**config.mk**
```make
export PLATFORM = asap7
export DESIGN_NAME = mem_stage_wbuf_flat
export DESIGN_NICKNAME = d
export VERILOG_FILES = /design/src/rtl/mem_stage_wbuf_pkg.sv /design/src/rtl/mem_stage_wbuf_if.sv /design/src/rtl/mem_stage_wbuf_fifo.sv /design/src/rtl/mem_stage_wbuf.sv /design/src/flat_wrapper.sv
export SDC_FILE = /design/constraint.sdc
export NUM_CORES = 1
export LEC_CHECK = 0
export BUFFER_PORTS_ARGS = -buffer_cell BUFx2_ASAP7_75t_R
export CORE_MARGIN = 1
export CORE_UTILIZATION = 51
export CORNER = TC
export CTS_CLUSTER_SIZE = 8
export DETAILED_ROUTE_END_ITERATION = 10
export PLACE_DENSITY = 0.75
export RECOVER_POWER = 100
export SLEW_MARGIN = 20
export SYNTH_ARGS = -nofsm -noshare
export SYNTH_HDL_FRONTEND = slang
export SYNTH_SLANG_ARGS = --single-unit
```
**constraint.sdc**
```tcl
# times in ps, capacitances in fF
create_clock -name CLK -period 250 [get_ports CLK]
set_input_delay 12.5 -clock CLK [delete_from_list [all_inputs] [get_ports CLK]]
set_output_delay 12.5 -clock CLK [all_outputs]
set_load 1 [all_outputs]
```
**src/rtl/mem_stage_wbuf_pkg.sv**
```systemverilog
// Shared opcodes and state encodings for the memory-access stage and its store buffer.
package mem_stage_wbuf_pkg;

  localparam logic [5:0] OP_LW = 6'h23;
  localparam logic [5:0] OP_SW = 6'h2b;

  localparam logic [0:0] D_IDLE = 1'b0;
  localparam logic [0:0] D_REQ  = 1'b1;

  localparam logic [1:0] L_IDLE = 2'd0;
  localparam logic [1:0] L_WAIT = 2'd1;
  localparam logic [1:0] L_REQ  = 2'd2;
  localparam logic [1:0] L_DONE = 2'd3;

endpackage

```
**src/rtl/mem_stage_wbuf_if.sv**
```systemverilog
// Data-memory port of the memory-access stage: single req/ack channel shared by
// store drains and loads. For reads, mem_rdata is valid in the cycle of mem_ack.
interface mem_stage_wbuf_if #(
  parameter int ADDR_W = 10
);
  logic              mem_req;
  logic              mem_we;
  logic [ADDR_W-1:0] mem_addr;
  logic [31:0]       mem_wdata;
  logic              mem_ack;
  logic [31:0]       mem_rdata;

  modport master (
    output mem_req, mem_we, mem_addr, mem_wdata,
    input  mem_ack, mem_rdata
  );

  modport slave (
    input  mem_req, mem_we, mem_addr, mem_wdata,
    output mem_ack, mem_rdata
  );
endinterface

```
**src/rtl/mem_stage_wbuf_fifo.sv**
```systemverilog
// Circular posted-store buffer with push/pop, occupancy and head outputs.
// With WBUF_FWD_EN defined it also searches for the youngest entry matching lookup_addr.
module mem_stage_wbuf_fifo #(
  parameter int DEPTH  = 4,
  parameter int ADDR_W = 10
) (
  input  logic                    CLK,
  input  logic                    RST,
  input  logic                    push,
  input  logic [ADDR_W-1:0]       push_addr,
  input  logic [31:0]             push_data,
  input  logic                    pop,
`ifdef WBUF_FWD_EN
  input  logic [ADDR_W-1:0]       lookup_addr,
  output logic                    hit,
  output logic [31:0]             hit_data,
`endif
  output logic [$clog2(DEPTH):0]  count,
  output logic [ADDR_W-1:0]       head_addr,
  output logic [31:0]             head_data
);
  localparam int PTR_W = $clog2(DEPTH);
  localparam int CNT_W = PTR_W + 1;

  logic [ADDR_W-1:0] addr_mem [DEPTH];
  logic [31:0]       data_mem [DEPTH];
  logic [PTR_W-1:0]  head;
  logic [PTR_W-1:0]  tail;

  // Pointers are exactly PTR_W bits wide, so wrap modulo DEPTH is free.
  always_ff @(posedge CLK or posedge RST) begin
    if (RST) begin
      head  <= '0;
      tail  <= '0;
      count <= '0;
    end else begin
      if (push) tail <= tail + 1'b1;
      if (pop)  head <= head + 1'b1;
      case ({push, pop})
        2'b10:   count <= count + 1'b1;
        2'b01:   count <= count - 1'b1;
        default: count <= count;
      endcase
    end
  end

  always_ff @(posedge CLK) begin
    if (push) begin
      addr_mem[tail] <= push_addr;
      data_mem[tail] <= push_data;
    end
  end

  assign head_addr = addr_mem[head];
  assign head_data = data_mem[head];

`ifdef WBUF_FWD_EN
  // Walk oldest to youngest so the last match seen is the youngest store.
  always_comb begin
    hit      = 1'b0;
    hit_data = '0;
    for (int i = 0; i < DEPTH; i++) begin
      if ((CNT_W'(i) < count) && (addr_mem[head + PTR_W'(i)] == lookup_addr)) begin
        hit      = 1'b1;
        hit_data = data_mem[head + PTR_W'(i)];
      end
    end
  end
`endif

endmodule

```
**src/rtl/mem_stage_wbuf.sv**
```systemverilog
// Memory-access stage: posted store buffer drained over the memory port, loads ordered behind it.
// Optional store-to-load forwarding from the buffer when WBUF_FWD_EN is defined.
//
//   state  | meaning
//   D_IDLE | buffer empty, port free for loads
//   D_REQ  | writing head entry, held until mem_ack
//   L_IDLE | no load in flight
//   L_WAIT | load waiting for the store buffer to drain
//   L_REQ  | read request on the port, held until mem_ack
//   L_DONE | load data presented on Rdata for one cycle
module mem_stage_wbuf
  import mem_stage_wbuf_pkg::*;
#(
  parameter int DEPTH  = 4,
  parameter int ADDR_W = 10
) (
  input  logic                    CLK,
  input  logic                    RST,
  input  logic                    InsValid,
  input  logic [31:0]             Ins,
  input  logic [31:0]             Result,
  input  logic [31:0]             Rdata2,
  output logic [31:0]             Rdata,
  output logic                    stall,
  output logic                    wbuf_empty,
  mem_stage_wbuf_if.master        mem
);
  localparam int CNT_W = $clog2(DEPTH) + 1;

  logic [CNT_W-1:0]  count;
  logic [CNT_W-1:0]  count_after;
  logic [ADDR_W-1:0] head_addr;
  logic [31:0]       head_data;
  logic [0:0]        d_state, d_next;
  logic [1:0]        l_state, l_next;
  logic [31:0]       load_data;
  logic              is_lw, is_sw, full, push, pop;
  logic              fwd_hit;
  logic [31:0]       fwd_data;
  logic              unused_bits;

  assign is_lw       = InsValid && (Ins[31:26] == OP_LW);
  assign is_sw       = InsValid && (Ins[31:26] == OP_SW);
  assign full        = (count == CNT_W'(DEPTH));
  assign push        = is_sw && !full;
  assign pop         = (d_state == D_REQ) && mem.mem_ack;
  assign count_after = count + CNT_W'(push) - CNT_W'(pop);
  assign wbuf_empty  = (count == '0);
  assign unused_bits = ^{Ins[25:0], Result[31:ADDR_W]};

  mem_stage_wbuf_fifo #(
    .DEPTH  (DEPTH),
    .ADDR_W (ADDR_W)
  ) u_fifo (
    .CLK        (CLK),
    .RST        (RST),
    .push       (push),
    .push_addr  (Result[ADDR_W-1:0]),
    .push_data  (Rdata2),
    .pop        (pop),
`ifdef WBUF_FWD_EN
    .lookup_addr(Result[ADDR_W-1:0]),
    .hit        (fwd_hit),
    .hit_data   (fwd_data),
`endif
    .count      (count),
    .head_addr  (head_addr),
    .head_data  (head_data)
  );

`ifndef WBUF_FWD_EN
  assign fwd_hit  = 1'b0;
  assign fwd_data = '0;
`endif

  always_comb begin
    d_next = d_state;
    if (d_state == D_IDLE) begin
      if (count != '0) d_next = D_REQ;
    end else if (pop && (count_after == '0)) begin
      d_next = D_IDLE;
    end
  end

  // Loads only leave L_WAIT once the drain is idle, so the port is never contended.
  always_comb begin
    l_next = l_state;
    case (l_state)
      L_IDLE:  if (is_lw && !fwd_hit) l_next = (count != '0) ? L_WAIT : L_REQ;
      L_WAIT:  if ((count == '0) && (d_state == D_IDLE)) l_next = L_REQ;
      L_REQ:   if (mem.mem_ack) l_next = L_DONE;
      L_DONE:  l_next = L_IDLE;
      default: l_next = L_IDLE;
    endcase
  end

  always_ff @(posedge CLK or posedge RST) begin
    if (RST) begin
      d_state   <= D_IDLE;
      l_state   <= L_IDLE;
      load_data <= '0;
    end else begin
      d_state <= d_next;
      l_state <= l_next;
      if ((l_state == L_REQ) && mem.mem_ack) load_data <= mem.mem_rdata;
    end
  end

  assign stall = (is_sw && full)
              || ((l_state == L_IDLE) && is_lw && !fwd_hit)
              || (l_state == L_WAIT)
              || (l_state == L_REQ);

  always_comb begin
    Rdata = Result;
    if (l_state == L_DONE)                           Rdata = load_data;
    else if ((l_state == L_IDLE) && is_lw && fwd_hit) Rdata = fwd_data;
  end

  // Port outputs decode straight from state so reset drops mem_req asynchronously.
  always_comb begin
    mem.mem_req   = 1'b0;
    mem.mem_we    = 1'b0;
    mem.mem_addr  = '0;
    mem.mem_wdata = '0;
    if (d_state == D_REQ) begin
      mem.mem_req   = 1'b1;
      mem.mem_we    = 1'b1;
      mem.mem_addr  = head_addr;
      mem.mem_wdata = head_data;
    end else if (l_state == L_REQ) begin
      mem.mem_req  = 1'b1;
      mem.mem_addr = Result[ADDR_W-1:0];
    end
  end

endmodule

```
**src/flat_wrapper.sv**
```systemverilog
// flat-port wrapper written by rule: the top's interface ports become plain ports
module mem_stage_wbuf_flat import mem_stage_wbuf_pkg::*;
#(
  parameter int DEPTH  = 4,
  parameter int ADDR_W = 10
)
  (CLK, RST, InsValid, Ins, Result, Rdata2, Rdata, stall, wbuf_empty, mem_mem_req, mem_mem_we, mem_mem_addr, mem_mem_wdata, mem_mem_ack, mem_mem_rdata);
  mem_stage_wbuf_if #(.ADDR_W(ADDR_W)) mem_i ();
  input  logic CLK;
  input  logic RST;
  input  logic InsValid;
  input  logic [31:0] Ins;
  input  logic [31:0] Result;
  input  logic [31:0] Rdata2;
  output logic [31:0] Rdata;
  output logic stall;
  output logic wbuf_empty;
  output wire logic [$bits(mem_i.mem_req)-1:0] mem_mem_req;
  output wire logic [$bits(mem_i.mem_we)-1:0] mem_mem_we;
  output wire logic [$bits(mem_i.mem_addr)-1:0] mem_mem_addr;
  output wire logic [$bits(mem_i.mem_wdata)-1:0] mem_mem_wdata;
  input wire logic [$bits(mem_i.mem_ack)-1:0] mem_mem_ack;
  input wire logic [$bits(mem_i.mem_rdata)-1:0] mem_mem_rdata;
  assign mem_mem_req = mem_i.mem_req;
  assign mem_mem_we = mem_i.mem_we;
  assign mem_mem_addr = mem_i.mem_addr;
  assign mem_mem_wdata = mem_i.mem_wdata;
  assign mem_i.mem_ack = mem_mem_ack;
  assign mem_i.mem_rdata = mem_mem_rdata;
  mem_stage_wbuf #(.DEPTH(DEPTH), .ADDR_W(ADDR_W)) u_core (.CLK(CLK), .RST(RST), .InsValid(InsValid), .Ins(Ins), .Result(Result), .Rdata2(Rdata2), .Rdata(Rdata), .stall(stall), .wbuf_empty(wbuf_empty), .mem(mem_i));
endmodule
```
==> run metrics, run 1 <==
share of layout cells above drive strength 1=69.9%; Antenna Cells=0; most frequent CP cell=BUFx6f; CP Max Fanout=12; Sink Count=210; Hold Path Stages=6; Initial Util=52.0%; register bit total from synthesis=210; final setup skew=7.40 ps; Reg2Reg Launch Point=u_core.u_fifo.count[2]; Max Fclk=2850 MHz; H-Tree Level Count=1; final net count=1915; Final setup violation count=246; CTS Buf Count=30; R2R Setup Slk=-70 ps; min cycle time layout=351 ps; average vias per placed instance=7.07; clock slew at reported path FFs=16 ps; detailed-route via count=13562; Worst-Margin Slew=188 ps; Pwr Total=0.00420 W; crit-path cells=BUFx6f -> BUFx6f -> BUFx6f -> NAND2x1 -> OA211x2 -> OA21x2 -> BUFx2; placed wire-length estimate=1960 um; I/O pin count=210; CTS tree=done; Max VDD drop=8190 uV; Ys Warns=1; max-slew violation count=0; grt ovf=0; Final period util=140%; slowest CP cell=DFFASRHQNx1; # DRC=0; hold_sp=mem_mem_rdata[23]; CP bufs+invs=4; r2r endpoint=u_core.u_fifo.data_mem[3][3]; number of global-route vias before repair=12581; crit end category=output pin; reg2reg path depth=9; setup tns final=-14656 ps; RSZ-0062 raised after global routing=yes; max incr delay on CP=63 ps; GRT Util Overall=14.3%; DR pass1 iterations=4; M2 wire length=1460 um; Unique masters post-synth=26; row count=62; Die H=19.0 um; CP required=238 ps; Leakage=264 nW; PortBufs=183; final worst slack=-101 ps; Layout area overhead=55.9%; ANT nets after route=0; # Max-Cap Violations=0; DR WL M3=2440 um; Initial DRC Count=201; wire per inst=2.43 um; Routed WL=4650 um; die footprint=361 um^2; relative slew slack=41.2%; Placer Congestion=0.546; critical path's top delay family=buffers and inverters; CP Launch Type=flop; failing checks=setup timing; post-synthesis cell count=1128; Worst-Skew Late Latency=101 ps; P per Cell Area=18200 mW/mm^2; outcome=complete, but fails checks; Die W=19.0 um; final hold vios=0; Mapped Avg Cell Area=0.131 um^2; WS Path Type=flop to output pin; DR WL M4=589 um; Min-Delay Path Class=input port to flop; Data arrival, critical path=339 ps; largest net degree at the start of global routing=43; core region area=284 um^2; Max Buffers Root-to-Sink=3; first-pass GRT wire length=6640 um; clk root buf=BUFx4; worst hold endpoint=u_core.load_data[23]; fillers=1043; post-synthesis sequential area ratio=44.0%; Post-Synthesis Cell Area=148 um^2
-- synthesized netlist by cell type, drive strengths merged --
master / n / area, um^2
AO21: 47 / 4.11
NAND2: 286 / 25.0
DFFASRHQN: 42 / 15.9
OR5: 5 / 0.583
AND3: 4 / 0.350
DFFHQN: 168 / 49.0
OAI21: 2 / 0.233
AND4: 1 / 0.102
OA222: 1 / 0.175
INV: 101 / 4.42
OA21: 243 / 24.8
NOR3: 1 / 0.160
XNOR2: 6 / 0.962
OR2: 2 / 0.175
BUF: 86 / 7.33
OR3: 5 / 0.437
AO221: 1 / 0.146
OA211: 84 / 9.80
AO32: 1 / 0.117
AND2: 3 / 0.262
NOR2: 33 / 2.89
TIEHI: 1 / 0.0437
OR4: 5 / 0.510
-- registers in the layout, indices dropped and copies added (netlist names) --
name and cells:
u_core.load_data 32, u_core.u_fifo.tail 2, u_core.l_state 2, u_core.u_fifo.count 3, u_core.u_fifo.data_mem 128, u_core.d_state 1
u_core.u_fifo.addr_mem 40, u_core.u_fifo.head 2
-- layer usage --
| metal | track usage [%] | share of wire, % | vias to the layer above |
|---|---|---|---|
| M1 | - | - | 4978 |
| M2 | 30.8 | 31 | 7316 |
| M3 | 31.0 | 52 | 1102 |
| M4 | 4.30 | 13 | 162 |
| M5 | 3.07 | 3.4 | 4 |
| M6 | 0 | 0.13 | 0 |
| M7 | 0 | 0 | - |
-- metrics by stage --
| step | area [um^2] | cells | utilization, % | setup WS, ps | hold WS [ps] |
|---|---|---|---|---|---|
| after floorplan | 153 | 1169 | - | -20.2 | 18.8 |
| after global placement | 169 | 1451 | 59.5 | -15.6 | 39.6 |
| after detailed placement | 169 | 1451 | 59.5 | -18.3 | 39.8 |
| after CTS | 221 | 1886 | 77.9 | -95.4 | -34.2 |
| after global routing | 230 | 1917 | 81.0 | -112 | 0.450 |
| final | 230 | 1917 | 81.0 | -101 | 5.65 |
-- power breakdown --
part / internal, W / total (W) / switching [W]
sequential: 0.00123 / 0.00140 / 0.000171
combinational: 0.00120 / 0.00200 / 0.000799
clock: 0.000438 / 0.000796 / 0.000358
total: 0.00287 / 0.00420 / 0.00133
-- how the worst max path moves through the flow --
stage	start	to	slack, ps	cells after the start
floorplan	u_core.u_fifo.count[0]	u_core.u_fifo.data_mem[2][15]	-20	6
global placement	u_core.u_fifo.count[2]	u_core.u_fifo.data_mem[0][30]	-16	7
detailed placement	u_core.u_fifo.count[2]	u_core.u_fifo.data_mem[1][9]	-18	6
CTS	u_core.u_fifo.head[0]	mem_mem_wdata[12]	-95	7
global route	u_core.u_fifo.head[0]	mem_mem_wdata[27]	-112	7
finish	u_core.u_fifo.head[0]	mem_mem_wdata[27]	-101	7
-- cells by family (layout without fill, tap and decap cells) --
group / after synthesis / in the layout / share of synthesized area (%)
other: 1 / 42 / 0.0296
XOR/XNOR: 6 / 6 / 0.652
AO/OA/AOI/OAI: 379 / 379 / 26.7
AND/OR/NAND/NOR: 345 / 345 / 20.7
flip-flops: 210 / 210 / 44.0
buffers and inverters: 187 / 811 / 7.97
-- area by class of cell --
type                       instances  area (um^2)  area share [%]
multi-input combinational        730         82.7            35.9
timing repair buffer             668         66.5            28.9
inverter                         101         4.51            1.96
clock buffer                      41         5.93            2.58
sequential                       210         64.9            28.2
tap                              124         3.62            1.57
tie                               42         1.84           0.799
clock inverter                     1       0.0729          0.0317
-- worst register-to-register path, delay by kind of cell, from the launching register on --
family	cells	stage delay, ps
buffers and inverters	5	101
AOI/OAI and AO/OA	1	23
and+or+nand+nor	3	118
DFF	1	63
-- placed cells by master, fill, tap and decap left out, types with 3 or more instances in the layout --
| cell | n |
|---|---|
| NOR2x2 | 32 |
| NAND2x1 | 125 |
| AO21x1 | 47 |
| BUFx8 | 28 |
| BUFx4f | 3 |
| BUFx2 | 476 |
| XNOR2x2 | 6 |
| INVx1 | 98 |
| BUFx6f | 33 |
| OR4x1 | 5 |
| BUFx12f | 69 |
| OR5x2 | 3 |
| OA211x2 | 84 |
| TIEHIx1 | 42 |
| DFFASRHQNx1 | 42 |
| OR3x1 | 4 |
| BUFx3 | 84 |
| DFFHQNx1 | 168 |
| BUFx4 | 13 |
| OA21x2 | 243 |
| NAND2x2 | 161 |
-- repair_timing --
item | 4_1_cts | 5_1_grt
gates cloned | 44 | 10
pin swaps | 8 | 32
resized for setup | 310 | 156
setup endpoints to repair | 241 | 270
setup buffers | 34 | 14
endpoints found under the hold margin | 248 | 10
hold buffers | 315 | 25
No activity file was read; power rests on OpenSTA's default activity.
==> run 2, diff against run 1 <==
--- a/config.mk
+++ b/config.mk
@@ -11,6 +11,7 @@
 export CORNER = TC
 export CTS_CLUSTER_SIZE = 8
 export DETAILED_ROUTE_END_ITERATION = 10
+export GPL_TIMING_DRIVEN = 0
 export PLACE_DENSITY = 0.75
 export RECOVER_POWER = 100
 export SLEW_MARGIN = 20
==> run metrics, run 2 (same netlist as run 1, synthesis figures left out) <==
M4 Usage GRT=4.23% (-0.075 points); Max VDD drop=7900 uV (-3.6%); share of layout cells above drive strength 1=70.7% (+0.80 points); max incr delay on CP=59 ps (-4 ps); # DRC=0 (unchanged); clk root buf=BUFx4; Initial DRC Count=272 (+35%); # Max-Cap Violations=0 (unchanged); CTS Buf Count=30 (unchanged); Max Buffers Root-to-Sink=3 (unchanged); failing checks=setup timing; M2 Resource Use GR=30.4% (-0.39 points); Initial Util=52.0% (unchanged); Reg2Reg Launch Point=u_core.u_fifo.count[2]; top flop regs=u_core.u_fifo.data_mem (128), u_core.u_fifo.addr_mem (40), u_core.load_data (32); number of global-route vias before repair=12441 (-1.1%); core region area=284 um^2 (unchanged); Largest Register=u_core.u_fifo.data_mem; most frequent CP cell=BUFx6f; commonest non-fill, non-tap cell in the layout=BUFx2; final worst slack=-97.9 ps (+3.13 ps); H-Tree Level Count=1 (unchanged); Final period util=139% (-1.3 points); Worst-Margin Slew=118 ps (-70.5 ps); I/O pin count=210 (unchanged); clock slew at reported path FFs=16 ps (about the same); Layout Cells excl Fill=1942 (+1.3%); Place WS=-44.2 ps (-26.0 ps); row count=62 (unchanged); critical path's top delay family=buffers and inverters; max reg flops=128 (unchanged); relative slew slack=63.3% (+22 points); die footprint=361 um^2 (unchanged); min cycle time layout=348 ps (-3.13 ps); Die H=19.0 um (unchanged); Antenna Cells=0 (unchanged); hold_sp=mem_mem_rdata[31]; CTS tree=done; largest net degree at the start of global routing=26 (-40%); Placer Congestion=0.559 (+2.4%); WS Path Type=flop to output pin; Final setup violation count=278 (+13%); Max Fclk=2870 MHz (+0.90%); wire per inst=2.42 um (-0.37%); Layout area overhead=59.8%; placed cells=1477 (+1.8%); GR M3 Demand/Resource=31.3% (+0.30 points); final hold vios=0 (unchanged); slowest CP cell=DFFASRHQNx1; placed wire-length estimate=2300 um (+17%); crit-path cells=BUFx6f -> BUFx12f -> BUFx6f -> NAND2x1 -> OA211x2 -> OA21x2 -> BUFx3; cell area after layout=236 um^2 (+2.5%); CP required=238 ps (about the same); Worst-Skew Late Latency=101 ps (about the same); Die W=19.0 um (unchanged); GRT Util Overall=14.3% (+0.038 points); CP Max Fanout=9 (-3); first-pass GRT wire length=6640 um (about the same); RSZ-0062 raised after global routing=yes; global routing's busiest layer=M3; DR pass1 iterations=4 (unchanged); ANT nets after route=0 (unchanged); average vias per placed instance=7.02 (-0.82%); max-slew violation count=0 (unchanged); Data arrival, critical path=335 ps (-3 ps); final setup skew=7.66 ps (+0.260 ps); P per Cell Area=18200 mW/mm^2 (-0.27%); Sink Count=210 (unchanged); crit end category=output pin; Post-DP Area=170 um^2 (+0.65%); CP Launch Type=flop; PortBufs=183 (unchanged); commonest non-fill, non-tap cells in the layout=BUFx2, OA21x2, NAND2x2; final net count=1942 (+1.4%); Critical path origin=u_core.u_fifo.head[0]; outcome=complete, but fails checks; Leakage=280 nW (+6.3%); grt ovf=0 (unchanged); CP bufs+invs=4 (unchanged); Routed WL=4690 um (+0.92%); Min-Delay Path Class=input port to flop; detailed-route via count=13626 (+0.47%)
[run 2: per-layer routing]
metal	vias up	wire, um
M7	-	0
M6	0	0
M5	0	172
M4	172	563
M3	1068	2470
M2	7354	1490
M1	5032	-
[run 2: what timing repair did]
action / CTS / global route
gates cloned: 33 / 14
pin swaps: 12 / 20
gates resized for setup: 385 / 206
hold buffers: 319 / 12
setup endpoints to repair: 282 / 280
hold endpoints to repair: 249 / 10
setup buffers: 39 / 16
[run 2: path summary, 6_finish.rpt]
kind	depth (start not counted)	slack [ps]	to
min in group asynchronous	8	37	u_core.load_data[21]
max in group asynchronous	8	168	u_core.load_data[15]
max	7	-98	mem_mem_wdata[29]
max reg2reg	8	-38	u_core.u_fifo.data_mem[0][8]
min reg2reg	2	65	u_core.u_fifo.addr_mem[1][6]
min	6	5	u_core.load_data[31]
[run 2: where the power goes]
| part | switching [W] | total (W) | internal (W) |
|---|---|---|---|
| clock network | 0.000363 | 0.000794 | 0.000431 |
| registers | 0.000183 | 0.00141 | 0.00123 |
| logic | 0.000827 | 0.00208 | 0.00125 |
| total | 0.00137 | 0.00429 | 0.00292 |
[run 2: through the flow]
stage	hold WS [ps]	total power [W]	util, %	TNS, ps
floorplan	18.8	0.00251	-	-1841
global placement	39.6	0.00288	59.8	-7387
detailed placement	34.3	0.00290	59.9	-7607
CTS	-31.7	0.00400	78.5	-10173
global route	0.129	0.00439	83.1	-12821
finish	4.51	0.00429	83.1	-11102
[run 2: layout make-up]
type | count | area [um^2]
multi-input cells | 731 | 83.3
flip-flops and latches | 210 | 64.9
repair buffers | 613 | 56.6
fillers | 1029 | 48.1
plain buffers | 81 | 15.0
clock buffers | 39 | 5.79
inverters | 101 | 4.61
well taps | 124 | 3.62
tie cells | 42 | 1.84
clock inverters | 1 | 0.102
[run 2: worst reg2reg max path, delay by kind of cell, from the launching register on]
kind                   cells  stage delay, ps
flip-flops                 1              64
buffers and inverters      4              85
AO/OA/AOI/OAI              1              23
AND/OR/NAND/NOR            3             101
==> run 3, diff against run 2 <==
--- a/config.mk
+++ b/config.mk
@@ -7,12 +7,13 @@
 export LEC_CHECK = 0
 export BUFFER_PORTS_ARGS = -buffer_cell BUFx2_ASAP7_75t_R
 export CORE_MARGIN = 1
-export CORE_UTILIZATION = 51
+export CORE_UTILIZATION = 52
 export CORNER = TC
+export CTS_BUF_LIST = BUFx4_ASAP7_75t_R
 export CTS_CLUSTER_SIZE = 8
 export DETAILED_ROUTE_END_ITERATION = 10
 export GPL_TIMING_DRIVEN = 0
-export PLACE_DENSITY = 0.75
+export PLACE_DENSITY = 0.76
 export RECOVER_POWER = 100
 export SLEW_MARGIN = 20
 export SYNTH_ARGS = -nofsm -noshare
==> run metrics, run 3 (same netlist as run 1, synthesis figures left out) <==
core region area=281 um^2 (-0.96%); DR WL M4=561 um (-0.36%); DR pass1 iterations=5 (+1); share of layout cells above drive strength 1=67.6% (-3.0 points); CTS tree=done; Leakage=271 nW (-3.5%); Antenna Cells=0 (unchanged); Pwr Total=0.00416 W (-3.0%); PortBufs=183 (unchanged); Data arrival, critical path=327 ps (-8 ps); Critical path origin=u_core.u_fifo.head[1]; crit end category=output pin; die footprint=355 um^2 (-1.7%); H-Tree Level Count=2 (+1); Layout area overhead=55.9%; Layout Cells excl Fill=1947 (+0.26%); reg2reg path depth=8 (unchanged); Reg2Reg Launch Point=u_core.u_fifo.count[2]; detailed-route via count=13510 (-0.85%); GRT Util Overall=13.5% (-0.80 points); Sink Count=210 (unchanged); Worst-Skew Late Latency=93 ps (-8 ps); CTS Buf Count=38 (+27%); Initial Util=52.5% (+0.50 points); commonest non-fill, non-tap cells in the layout=BUFx2, OA21x2, DFFHQNx1; # Max-Cap Violations=0 (unchanged); R2R Setup Slk=-45 ps (-7 ps); Placer Congestion=0.553 (-1.1%); Die W=18.8 um (-0.86%); first-pass GRT wire length=6230 um (-6.2%); final worst slack=-89.8 ps (+8.04 ps); CP Launch Type=flop; Routed WL=4600 um (-2.1%); CP required=238 ps (about the same); Worst-Margin Slew=98.4 ps (-19.1 ps); row count=62 (unchanged); placed cells=1477 (unchanged); top flop regs=u_core.u_fifo.data_mem (128), u_core.u_fifo.addr_mem (40), u_core.load_data (32); commonest non-fill, non-tap cell in the layout=BUFx2; CP Max Fanout=10 (+1); Min-Delay Path Class=input port to flop; Final setup violation count=281 (+1.1%); Largest Register=u_core.u_fifo.data_mem; P per Cell Area=18100 mW/mm^2 (-0.55%); relative slew slack=69.3% (+6.0 points); number of global-route vias before repair=12248 (-1.6%); final hold vios=0 (unchanged); # DRC=0 (unchanged); Max Buffers Root-to-Sink=3 (unchanged); WHS=3.96 ps (-0.549 ps); placed wire-length estimate=2290 um (-0.17%); outcome=complete, but fails checks; clk root buf=BUFx4; wire per inst=2.36 um (-2.4%); Initial DRC Count=205 (-25%); max reg flops=128 (unchanged); DR WL M3=2400 um (-2.8%); M2 wire length=1480 um (-0.54%); r2r endpoint=u_core.u_fifo.addr_mem[1][2]; failing checks=setup timing; grt ovf=0 (unchanged); clock slew at reported path FFs=19 ps (+3 ps); Die H=18.8 um (-0.86%); ANT nets after route=0 (unchanged); average vias per placed instance=6.94 (-1.1%); final setup skew=5.44 ps (-2.22 ps); Final period util=136% (-3.2 points); min cycle time layout=340 ps (-8.04 ps); Max VDD drop=7400 uV (-6.3%); max-slew violation count=0 (unchanged); crit path to=mem_mem_wdata[23]; Max Fclk=2940 MHz (+2.4%); largest net degree at the start of global routing=23 (-12%); WS Path Type=flop to output pin; Post-DP Area=170 um^2 (about the same); final net count=1927 (-0.77%); I/O pin count=210 (unchanged); fillers=1083 (+5.2%); cell area after layout=230 um^2 (-2.5%); RSZ-0062 raised after global routing=yes
-- run 3: cell count changes in the layout (fill, tap and decap cells not counted), sizes merged --
| cell | delta |
|---|---|
| INV | +16 |
| BUF | -11 |
-- run 3: how the worst min path moves through the flow --
stage,cells after the start,end,start,slack (ps)
floorplan,1,u_core.l_state[0],mem_mem_ack,19
global placement,2,u_core.l_state[0],mem_mem_ack,39
detailed placement,2,u_core.load_data[20],RST,37
CTS,5,u_core.u_fifo.data_mem[0][20],Rdata2[20],0.4
global route,5,u_core.u_fifo.addr_mem[1][8],Result[8],0.1
finish,5,u_core.u_fifo.addr_mem[1][8],Result[8],4
-- run 3: layout make-up --
cell class	instances	area (um^2)	area share, %
multi-input cells	731	79.8	34.7
tie cells	42	1.84	0.799
clock inverters	17	0.991	0.431
clock buffers	51	5.21	2.26
plain buffers	81	15.5	6.73
inverters	101	4.56	1.98
repair buffers	590	53.6	23.3
flip-flops and latches	210	64.9	28.2
well taps	124	3.62	1.57
-- run 3: timing repair --
action                                  4_1_cts  5_1_grt
setup buffers                                39       36
endpoints found under the setup margin      282      276
hold buffers                                299        5
gates cloned                                 10       24
endpoints found under the hold margin       248       13
gates resized for setup                     198      310
pin swaps                                    15       23
-- run 3: critical path, stage by stage, from the launching register on --
cell	delay, ps
DFFASRHQNx1	78
INVx2	22
BUFx6f	25
BUFx6f	22
OA211x2	41
OA21x2	25
BUFx2	19
-- run 3: through the flow --
step	worst slack [ps]	utilization (%)	setup TNS (ps)
2_1_floorplan	-20.2	-	-1841
3_3_place_gp	-42.8	60.4	-7400
3_5_place_dp	-46.0	60.5	-7891
4_1_cts	-84.1	74.7	-7977
5_1_grt	-97.3	81.8	-13030
6_report	-89.8	81.8	-11700
-- run 3: power by group --
part,internal (W),switching (W),leakage (nW)
Clock,0.000378,0.000394,6.96
Sequential,0.00122,0.000172,43.9
Combinational,0.00119,0.000802,220
Total,0.00279,0.00137,271
-- run 3: layer usage --
| metal | vias up | GRT usage (%) | part of all wire, % |
|---|---|---|---|
| M7 | - | 0 | 0 |
| M1 | 5022 | - | - |
| M5 | 0 | 3.37 | 3.3 |
| M4 | 175 | 4.62 | 12 |
| M2 | 7274 | 29.0 | 32 |
| M6 | 0 | 0 | 0 |
| M3 | 1039 | 28.5 | 52 |
